<file path="src/rtl/adder_incr_pkg.sv">
// Shared elaboration helpers for the adder_incr incrementer slice.
package adder_incr_pkg;

    // Number of doubling stages needed so a prefix span covers w bits.
    function automatic int unsigned prefix_levels(input int unsigned w);
        for (int unsigned n = 0; n < 32; n++) begin
            if ((32'd1 << n) >= w) return n;
        end
        return 32;
    endfunction

endpackage

</file>
<file path="src/rtl/adder_incr_prefix_and.sv">
// Log-depth parallel-prefix AND: all_ones_below[i] is 1 when a[i-1:0] is all ones.
module inc_prefix_and
    import adder_incr_pkg::*;
#(
    parameter int WIDTH = 32
) (
    input  logic [WIDTH-1:0] a,
    output logic [WIDTH:0]   all_ones_below
);

    localparam int unsigned LEVELS = prefix_levels(WIDTH);

    // Kogge-Stone style: each stage doubles the span, so bit j ends as &a[j:0].
    always_comb begin
        logic [WIDTH-1:0] p;
        logic [WIDTH-1:0] nxt;
        int unsigned      stride;
        p      = a;
        nxt    = a;
        stride = 1;
        for (int unsigned k = 0; k < LEVELS; k++) begin
            stride = 32'd1 << k;
            nxt    = p;
            for (int unsigned j = stride; j < WIDTH; j++) begin
                nxt[j] = p[j] & p[j - stride];
            end
            p = nxt;
        end
        all_ones_below = {p, 1'b1};
    end

endmodule

</file>
<file path="src/rtl/adder_incr.sv">
// Incrementer out = a + en with carry-out, plus a registered copy of both.
module adder_incr
    import adder_incr_pkg::*;
#(
    parameter int WIDTH = 32
) (
    input  logic [WIDTH-1:0] a,
    output logic [WIDTH-1:0] out,
    input  logic             en,
    output logic             cout,
    input  logic             clk,
    input  logic             rst,
    output logic [WIDTH-1:0] out_q,
    output logic             cout_q
);

    logic [WIDTH:0] all_ones_below;

    inc_prefix_and #(.WIDTH(WIDTH)) u_prefix (
        .a              (a),
        .all_ones_below (all_ones_below)
    );

    // A bit flips only when the carry-in reaches it through all-ones below.
    assign out  = a ^ ({WIDTH{en}} & all_ones_below[WIDTH-1:0]);
    assign cout = en & all_ones_below[WIDTH];

    always_ff @(posedge clk) begin
        if (rst) begin
            out_q  <= '0;
            cout_q <= 1'b0;
        end else begin
            out_q  <= out;
            cout_q <= cout;
        end
    end

endmodule

</file>
<file path="config.mk">
export PLATFORM = ihp-sg13g2
export DESIGN_NAME = adder_incr
export DESIGN_NICKNAME = d
export VERILOG_FILES = /design/src/rtl/adder_incr_pkg.sv /design/src/rtl/adder_incr_prefix_and.sv /design/src/rtl/adder_incr.sv
export SDC_FILE = /design/constraint.sdc
export NUM_CORES = 1
export LEC_CHECK = 0
export BUFFER_PORTS_ARGS = -buffer_cell sg13g2_buf_2
export CORE_MARGIN = 17
export CORE_UTILIZATION = 35
export DETAILED_ROUTE_END_ITERATION = 8
export PLACE_DENSITY = 0.6
export SYNTH_ARGS = -nofsm -noshare
export SYNTH_HDL_FRONTEND = slang
export SYNTH_HIERARCHICAL = 1
export SYNTH_SLANG_ARGS = --single-unit
</file>
<file path="constraint.sdc">
create_clock -name clk -period 1.94 [get_ports clk]
set_input_delay 0.388 -clock clk [delete_from_list [all_inputs] [get_ports clk]]
set_output_delay 0.388 -clock clk [all_outputs]
set_load 0.02 [all_outputs]
</file>
After elaboration in Yosys (flattened, before gate mapping) --
Cells that the tools add are included.
Storage, ports and cells: flip-flop bits (word level) 33, bits of input ports 35
Cells by class: bitwise logic cells 132
Operators by type and width (number):
- $and A1 B1 Y1 | 130
- $and A32 B32 Y32 | 1
- $xor A32 B32 Y32 | 1

Logic depth before layout (Yosys ltp) --
Gate-level depths: netlist (run 1).
depth in word-level cells 7, depth in mapped cells 7

Modules after synthesis --
The synthesis (run 1) kept the hierarchy.
By module, submodules not included:
- adder_incr | times used 1, cells each 207, area each 3832.0 µm²
- inc_prefix_and | times used 1, cells each 66, area each 629.6 µm²

Least setup slack after synthesis (run 1) --
Ideal clock, no wire load.
path type input port to output port, from input a[2], to output out[26], arrival 1340 ps, setup slack 212 ps, stages 7, cell sequence nand3_1 > or4_1 > buf_4 > buf_8 > nor3_1 > nand2_2 > xnor2_1
Between the ends: cells in the longest elaborated chain, start to end 7
RTL lines:
- start: declaration | RTL line adder_incr.sv:7 | input logic [WIDTH-1:0] a,
- $and A1 B1 Y1 (5 in series) | RTL line adder_incr_prefix_and.sv:25 | nxt[j] = p[j] & p[j - stride];
- named net all_ones_below[26] | RTL line adder_incr.sv:17 | logic [WIDTH:0] all_ones_below;
- $and A32 B32 Y32 | RTL line adder_incr.sv:25 | assign out = a ^ ({WIDTH{en}} & all_ones_below[WIDTH-1:0]);
- $xor A32 B32 Y32 | RTL line adder_incr.sv:25
- end: declaration | RTL line adder_incr.sv:8 | output logic [WIDTH-1:0] out,
The timed path passes the listed nets, and every way through them passes these cells.

Worst setup path in the final report (run 1) --
from input a[3], to output out[23]
Between the ends: cells in the longest elaborated chain, start to end 6
RTL lines (RTL line):
- $and A1 B1 Y1 (4 in series) | adder_incr_prefix_and.sv:25
- named net all_ones_below[23] | adder_incr.sv:17
- $and A32 B32 Y32 | adder_incr.sv:25
- $xor A32 B32 Y32 | adder_incr.sv:25
The timed path passes the listed nets, and every way through them passes these cells.

==> results of run 1 <==
## cell type report
cell class	count	share of cell area
multi-input cells	217	0.441
clock buffers	9	0.0228
flip-flops and latches	33	0.282
clock inverters	7	0.00665
tie cells	34	0.0431
repair buffers	130	0.199
inverters	6	0.00570
## through the flow
stage	TNS (ns)	hold slack [ns]	utilization	total power, mW
floorplan	0	0.545	-	1.13
global placement	0	0.630	0.445	1.22
detailed placement	0	0.630	0.445	1.23
CTS	0	0.396	0.459	1.60
global route	-0.109	0.389	0.465	1.65
finish	0	0.412	0.465	1.58
## critical path, stage by stage
cell and delay (ns):
buf_2 0.08, nand3_1 0.14, or4_1 0.23, buf_4 0.10, buf_2 0.11, nor3_1 0.13
nand2_2 0.09, xnor2_1 0.11, buf_2 0.10
## per-layer routing
| layer | vias to the layer above | GRT usage |
|---|---|---|
| Metal1 | 1206 | - |
| Metal2 | 906 | 0.170 |
| Metal3 | 25 | 0.0832 |
| Metal4 | 0 | 0 |
| Metal5 | - | 0 |
## sequential cells by signal, indices dropped and copies added, names as in the netlist
register and flops:
out_q 32, cout_q 1
## cell usage after synthesis
cell type	number
nor3_1	9
buf_1	3
xnor2_1	32
dfrbpq_1	33
mux2_1	32
nand3_1	5
inv_1	6
and4_2	1
buf_8	2
nor2b_1	33
buf_16	4
nand2_1	12
nand2_2	29
buf_4	6
and3_1	7
nand4_1	4
and2_1	7
tiehi	2
nor2_1	37
and4_1	1
or4_1	1
nor4_1	7
## worst max-delay path by stage
| stage | start | endpoint | slack, ns | cells after the start |
|---|---|---|---|---|
| detailed placement | a[12] | out[31] | 0.03 | 8 |
| global route | a[12] | out[29] | -0.03 | 8 |
| floorplan | a[2] | out[26] | 0.21 | 7 |
| CTS | a[12] | out[31] | 0.03 | 8 |
| global placement | a[12] | out[31] | 0.07 | 8 |
| finish | a[3] | out[23] | 0.07 | 9 |
## kinds of logic after synthesis
logic type             count (synthesis)  synth area share
AND/OR/NAND/NOR                      153             0.317
flip-flops                            33             0.362
XOR/XNOR                              32             0.104
multiplexers                          32             0.130
buffers and inverters                 21            0.0830
other                                  2           0.00325
## where the power goes
group	internal [mW]	switching (mW)	total (mW)
clock	0.181	0.179	0.360
sequential	0.952	0.00518	0.957
combinational	0.112	0.148	0.259
## timing repair
action / CTS / global route
endpoints found under the setup margin: 0 / 10
hold endpoints to repair: 0 / 0
resized for setup: 0 / 10
setup buffers: 0 / 1
==> metrics.md, run 1 <==
| Metric | Value |
|---|---|
| Sink Count | 33 |
| PnR worst setup slack | 0.0651 ns |
| Hold path startpoint | a[15] |
| Largest net degree at the start of global routing | 9 |
| # rows | 29 |
| Syn. warnings | 4 |
| Yosys top cell area share | 0.362 |
| Fill count | 784 |
| Metal4 wire length | 148 um |
| DR vias | 2137 |
| Pwr dens | 275 nW/um2 |
| Max cap viols | 0 |
| Max-fanout violation count | 0 |
| Final setup viols | 0 |
| Relative slew margins | 0.863 |
| Metal2 WL | 5780 um |
| Post-Route WL | 9510 um |
| Starting DRT DRC Count | 109 |
| Max Used Layer | Metal4 |
| Hold EP | out_q[15] |
| CP max FO | 8 |
| Die area | 21600 um2 |
| Largest cells by area after synthesis | dfrbpq_1 (36%), mux2_1 (13%), xnor2_1 (10%), nand2_2 (7.1%), nor2b_1 (6.7%) |
| Placed Cells | 419 |
| Commonest cells after routing, fill and taps aside | buf_2 (104), nor2_1 (37), tiehi (34) |
| GR Overflow Total | 0 |
| Lkg Pwr | 432 nW |
| Vias per inst | 4.90 |
| Area of the multi-input gates | 2530 um2 |
| Final nets | 466 |
| Post-Syn Instances | 273 |
| Clk slew on worst S/H paths | 0.04 ns |
| Num ports | 101 |
| Antenna violations before repair | 0 |
| Post-CTS Hold Fix Bufs | 0 |
| CP Class | in -> out |
| Well Taps | 0 |
| FF+latch area | 1620 um2 |
| Peak Freq | 533 MHz |
| Num CTS Buffers | 9 |
| CP endpoint kind | primary output |
| Placer Congestion | 0.496 |
| Post-route DRC | 0 |
| Post-DP Area | 5480 um2 |
| Yosys top cell by area | dfrbpq_1 |
| Min-Delay Path Depth | 3 |
| Status | completed |
| Tot GR Track Use | 0.0606 |
| Post-layout minimum cycle time | 1.87 ns |
| Synth Area per Inst | 16.3 um2 |
| Global-route wire length before repair | 14500 um |
| 1st-pass router iterations | 4 |
| Most common cell after layout, fill and taps aside | buf_2 |
| Final Cell Area | 5730 um2 |
| RSZ-0062 raised after global routing | yes |
| Fin. max-slew vios | 0 |
| Antenna cells | 0 |
| Post-synthesis register bit count | 33 |
| Synth unique cells | 22 |
| Routed wl Metal3 | 3580 um |
| Startpoint types | input port |
| Endpoints failing hold | 0 |
| Period utilisation layout | 0.966 |
| Synth Cell Area | 4460 um2 |
| Worst path arrival time | 1.49 ns |
| Via count of the first global-routing pass | 2212 |
| Core area | 12300 um2 |
| H-tree Lvls | 3 |
| IO Port Bufs | 100 |
| CP required | 1.55 ns |
| Clock Path Buffers | 2 |
| Sequential share of the synthesized area | 0.362 |
| Worst slack, placed | 0.0328 ns |
| HPWL after DPL | 7820 um |
| Tightest Pin Transition | 0.343 ns |
| Area Overhead vs Synth | 28.4% |
| Initial Util | 0.362 |
| Share of layout cells above drive strength 1 | 0.349 |
| Die height | 147 um |
| Worst Hold Class | in -> reg |
| Root Driver | buf_4 |
| CTS tree | done |
| Final ANT Viol Nets | 0 |
| Final Non-Filler Cells | 436 |
| VDD IR max | 0.00225 V |
| DIE WIDTH | 147 um |
| DR WL/cell | 21.8 um |
(Power assumes the default switching activity.)
==> run 2, diff against run 1 <==
Settings changed: CORE_UTILIZATION 35 to 30, PLACE_DENSITY 0.6 to 0.53.
==> run 2 against run 1 <==
Effect of this change: power about the same; via count down 2.4%; sequential power about the same; fmax up 1.5%; clock power about the same; first-iteration DRC count up 5.5%; cell count down 0.69%; final area about the same; critical path depth down 1; die area up 13%; flip-flop and latch count unchanged; wire length up 1.5%; critical path type unchanged; critical endpoint is now out[30].
==> metrics.md, run 2 (synthesis gave the netlist of run 1 again) <==
| Metric | Value |
|---|---|
| Hold slack | 0.411 ns (-0.00118 ns) |
| Fin. max-slew vios | 0 (unchanged) |
| Post-Route WL | 9650 um (+1.5%) |
| Clk slew on worst S/H paths | 0.04 ns (about the same) |
| Regs by FF count | out_q: 32 flops, cout_q: 1 flops |
| Startpoint types | input port |
| Num ports | 101 (unchanged) |
| Area of the multi-input gates | 2530 um2 (+0.29%) |
| Critical path, cell by cell | buf_2 -> and4_2 -> nand4_1 -> buf_4 -> nor4_1 -> nand2_1 -> xnor2_1 -> buf_2 |
| Most common cell after layout, fill and taps aside | buf_2 |
| CP Class | in -> out |
| Largest delay share family, worst path | simple AND/OR/NAND/NOR gates |
| VDD IR max | 0.00384 V (+71%) |
| Period utilisation layout | 0.952 (-0.0144) |
| Via count of the first global-routing pass | 2259 (+2.1%) |
| Root Driver | buf_4 |
| Num CTS Buffers | 9 (unchanged) |
| Largest register FFs | 32 (unchanged) |
| Relative slew margins | 0.902 (+0.0389) |
| Initial Util | 0.314 (-0.0488) |
| Worst Hold Class | in -> reg |
| Placer Congestion | 0.496 (about the same) |
| DR vias | 2086 (-2.4%) |
| Post-layout minimum cycle time | 1.85 ns (-0.0279 ns) |
| GR Overflow Total | 0 (unchanged) |
| FF+latch area | 1620 um2 (unchanged) |
| DR WL/cell | 22.3 um (+2.2%) |
| Max-fanout violation count | 0 (unchanged) |
| CP required | 1.55 ns (about the same) |
| Fin util | 0.402 (-0.0631) |
| Lkg Pwr | 546 nW (+27%) |
| Final setup viols | 0 (unchanged) |
| Area Overhead vs Synth | 28.3% (about the same) |
| Largest net degree at the start of global routing | 9 (unchanged) |
| Pwr dens | 275 nW/um2 (about the same) |
| HPWL after DPL | 7970 um (+1.9%) |
| Tot GR Track Use | 0.0546 (-0.00602) |
| Crit-path slowest cell | and4_2 |
| Min-Delay Path Depth | 3 (unchanged) |
| Tightest Pin Transition | 0.245 ns (-0.0976 ns) |
| Placed Cells | 416 (-0.72%) |
| CP bufs+invs | 3 (-1) |
| Hold EP | out_q[26] |
| Vias per inst | 4.82 (-1.7%) |
| IO Port Bufs | 100 (unchanged) |
| Well Taps | 0 (unchanged) |
| Status | completed |
| CTS tree | done |
| Hold path startpoint | a[26] |
| Design Power | 1.58 mW (about the same) |
| Critical Path Most Common Cell | buf_2 |
| # rows | 31 (+6.9%) |
| Antenna cells | 0 (unchanged) |
| Largest register by flop count | out_q |
| Slowest stage delay, CP | 0.24 ns (about the same) |
| Endpoints failing hold | 0 (unchanged) |
| Die area | 24300 um2 (+13%) |
| Peak Freq | 541 MHz (+1.5%) |
| Final nets | 463 (-0.64%) |
| Global-route wire length before repair | 14800 um (+2.3%) |
| Post-route setup TNS | 0 ns (unchanged) |
| Worst path arrival time | 1.46 ns (-0.03 ns) |
| Metal2 Use GR | 0.145 (-0.0253) |
| 1st-pass router iterations | 4 (unchanged) |
| Final ANT Viol Nets | 0 (unchanged) |
| Share of layout cells above drive strength 1 | 0.351 (+0.00242) |
| CP max FO | 7 (-1) |
| Clock Path Buffers | 2 (unchanged) |
| H-tree Lvls | 3 (unchanged) |
| Core area | 14200 um2 (+16%) |
| Post-route DRC | 0 (unchanged) |
| Starting DRT DRC Count | 115 (+5.5%) |
| Fill count | 964 (+23%) |
| DIE WIDTH | 156 um (+6.2%) |
| Final Non-Filler Cells | 433 (-0.69%) |
| Sink Count | 33 (unchanged) |
| Die height | 156 um (+6.2%) |
| Number of stages on the worst setup path | 8 (-1) |
| Global Route Metal3 Usage | 0.0809 (-0.00229) |
| Antenna violations before repair | 0 (unchanged) |
| Commonest cells after routing, fill and taps aside | buf_2 (101), nor2_1 (37), tiehi (34) |
| Max cap viols | 0 (unchanged) |
| Gr busiest metal | Metal2 |
| Metal4 Track Usage GR | 0 (unchanged) |
| CP endpoint kind | primary output |
[run 2: worst max-delay path by stage]
stage	start	end	slack (ns)
6_report	a[12]	out[30]	0.09
5_1_grt	a[6]	out[19]	-0.005
4_1_cts	a[0]	out[28]	0.01
3_5_place_dp	a[0]	out[28]	0.02
3_3_place_gp	a[7]	out[19]	0.04
2_1_floorplan	a[2]	out[26]	0.21
[run 2: worst min-delay path, delay by kind of cell]
| kind | cells | cell delay [ns] |
|---|---|---|
| AND/OR/NAND/NOR | 1 | 0.04 |
| multiplexers | 1 | 0.10 |
| buffers and inverters | 1 | 0.07 |
[run 2: area by class of cell]
class	instances	area share
Timing Repair Buffer	127	0.197
Clock inverter	7	0.00666
Clock buffer	9	0.0228
Multi-Input combinational cell	217	0.442
Inverter	6	0.00571
Sequential cell	33	0.282
Tie cell	34	0.0431
[run 2: metrics by stage]
step	setup WS, ns	area (um2)
floorplan	0.212	4690
global placement	0.0361	5460
detailed placement	0.0170	5460
CTS	0.0126	5630
global route	-0.00493	5720
finish	0.0929	5720
[run 2: timing repair]
item / 4_1_cts / 5_1_grt
hold endpoints to repair: 0 / 0
hold buffers: 0 / 0
setup buffers: 0 / 1
endpoints found under the setup margin: 0 / 15
resized for setup: 0 / 13
[run 2: where the power goes]
part           switching, mW  internal (mW)
logic                  0.147          0.111
clock network          0.180          0.181
registers            0.00471          0.952
total                  0.332           1.24
[run 2: metal layers]
layer	wire [um]	share of wire
Metal3	3970	0.41
Metal5	0	0
Metal2	5610	0.58
Metal4	81	0.0084
==> run 3, diff against run 2 <==
Settings changed: CTS_CLUSTER_SIZE set to 8, REMOVE_ABC_BUFFERS set to 1.
==> run 3 against run 2 <==
Effect of this change: sequential power is essentially flat; wire length grew 3.4%; power grew 0.94%; flip-flop and latch count is the same; via count grew 3.7%; clock-buffer cell count is the same; largest power group unchanged.
==> metrics.md, run 3 (synthesis gave the netlist of run 1 again) <==
| Metric | Value |
|---|---|
| Clk slew on worst S/H paths | 0.04 ns (about the same) |
| Post-route DRC | 0 (unchanged) |
| Period utilisation layout | 0.970 (+0.0178) |
| Final setup viols | 0 (unchanged) |
| Tot GR Track Use | 0.0566 (+0.00197) |
| Pwr dens | 274 nW/um2 (-0.54%) |
| Max cap viols | 0 (unchanged) |
| H-tree Lvls | 3 (unchanged) |
| Sink Count | 33 (unchanged) |
| Largest register by flop count | out_q |
| Startpoint types | input port |
| DIE WIDTH | 156 um (unchanged) |
| DR vias | 2163 (+3.7%) |
| Regs by FF count | out_q: 32 flops, cout_q: 1 flops |
| CP max FO | 8 (+1) |
| GR Overflow Total | 0 (unchanged) |
| Commonest cells after routing, fill and taps aside | buf_2 (107), nor2_1 (37), tiehi (34) |
| CP required | 1.55 ns (about the same) |
| Share of layout cells above drive strength 1 | 0.353 (+0.00177) |
| Final nets | 475 (+2.6%) |
| CP Class | in -> out |
| Slowest stage delay, CP | 0.35 ns (+0.11 ns) |
| Well Taps | 0 (unchanged) |
| Hold slack | 0.406 ns (-0.00465 ns) |
| Fin. max-slew vios | 0 (unchanged) |
| Post-DP Area | 5520 um2 (+1.1%) |
| CP endpoint kind | primary output |
| Vias per inst | 4.86 (+0.90%) |
| Largest net degree at the start of global routing | 9 (unchanged) |
| # rows | 31 (unchanged) |
| DR WL/cell | 22.4 um (+0.58%) |
| Post-layout minimum cycle time | 1.88 ns (+0.0345 ns) |
| Final Cell Area | 5810 um2 (+1.5%) |
| Critical path, cell by cell | buf_2 -> nand3_1 -> or4_2 -> buf_1 -> nor4_2 -> nand2_2 -> xnor2_1 -> buf_2 |
| Crit-path slowest cell | or4_2 |
| Most common cell after layout, fill and taps aside | buf_2 |
| Worst path arrival time | 1.49 ns (+0.03 ns) |
| Critical Path Most Common Cell | buf_2 |
| Die area | 24300 um2 (unchanged) |
| Worst Hold Class | in -> reg |
| Area Overhead vs Synth | 30.2% |
| Antenna violations before repair | 0 (unchanged) |
| CTS tree | done |
| Clock Path Buffers | 2 (unchanged) |
| Largest delay share family, worst path | simple AND/OR/NAND/NOR gates |
| Die height | 156 um (unchanged) |
| Peak Freq | 531 MHz (-1.8%) |
| VDD IR max | 0.00451 V (+18%) |
| Root Driver | buf_4 |
| RSZ-0062 raised after global routing | yes |
| Final ANT Viol Nets | 0 (unchanged) |
| Lkg Pwr | 545 nW (-0.31%) |
| Core area | 14200 um2 (unchanged) |
| Starting DRT DRC Count | 87 (-24%) |
| 1st-pass router iterations | 4 (unchanged) |
| Post-Route WL | 9980 um (+3.4%) |
| Tightest Pin Transition | 0.300 ns (+0.0550 ns) |
| CP bufs+invs | 3 (unchanged) |
| Num ports | 101 (unchanged) |
| Relative slew margins | 0.880 (-0.0219) |
| Placer Congestion | 0.475 (-4.3%) |
| HPWL after DPL | 8180 um (+2.7%) |
| Antenna cells | 0 (unchanged) |
| Largest register FFs | 32 (unchanged) |
| Initial Util | 0.314 (unchanged) |
| Status | completed |
| Num CTS Buffers | 9 (unchanged) |
| Via count of the first global-routing pass | 2290 (+1.4%) |
| IO Port Bufs | 100 (unchanged) |
| Endpoints failing hold | 0 (unchanged) |
| Global-route wire length before repair | 15200 um (+2.6%) |
| Max-fanout violation count | 0 (unchanged) |
[run 3: report_power, final]
part / internal [mW] / switching [mW]
Combinational: 0.114 / 0.149
Clock: 0.181 / 0.190
Sequential: 0.952 / 0.00472
[run 3: what timing repair did]
action                     4_1_cts  5_1_grt
resized for setup                0       14
setup buffers                    0        5
pin swaps                        1        9
setup endpoints to repair        7       15
hold buffers                     0        0
[run 3: final cells by class]
| cell class | count | area (um2) |
|---|---|---|
| flip-flops and latches | 33 | 1620 |
| multi-input cells | 217 | 2530 |
| tie cells | 34 | 247 |
| inverters | 6 | 32.7 |
| repair buffers | 139 | 1210 |
| clock buffers | 9 | 131 |
| clock inverters | 7 | 38.1 |
| fillers | 951 | 8420 |
[run 3: final timing paths]
kind	from	to	slack [ns]	cells past startpoint
setup / recovery	a[7]	out[21]	0.06	8
hold / removal	a[26]	out_q[26]	0.41	3
[run 3: metrics by stage]
step	std cells	total power, mW	setup slack, ns	util	TNS [ns]
floorplan	290	1.09	0.131	-	0
global placement	424	1.23	0.0109	0.388	0
detailed placement	424	1.23	-0.000285	0.388	-0.000567
CTS	440	1.61	0.00584	0.400	0
global route	445	1.66	-0.0327	0.408	-0.142
finish	445	1.59	0.0584	0.408	0
[run 3: tightest hold or removal path, stage by stage]
cell    delay (ns)
buf_2         0.07
nor2_1        0.04
mux2_1        0.10
[run 3: layer usage]
metal	routed length [um]	vias up	global-route usage
Metal5	0	-	0
Metal4	164	0	0
Metal3	3990	21	0.0822
Metal1	-	1222	-
Metal2	5820	920	0.152
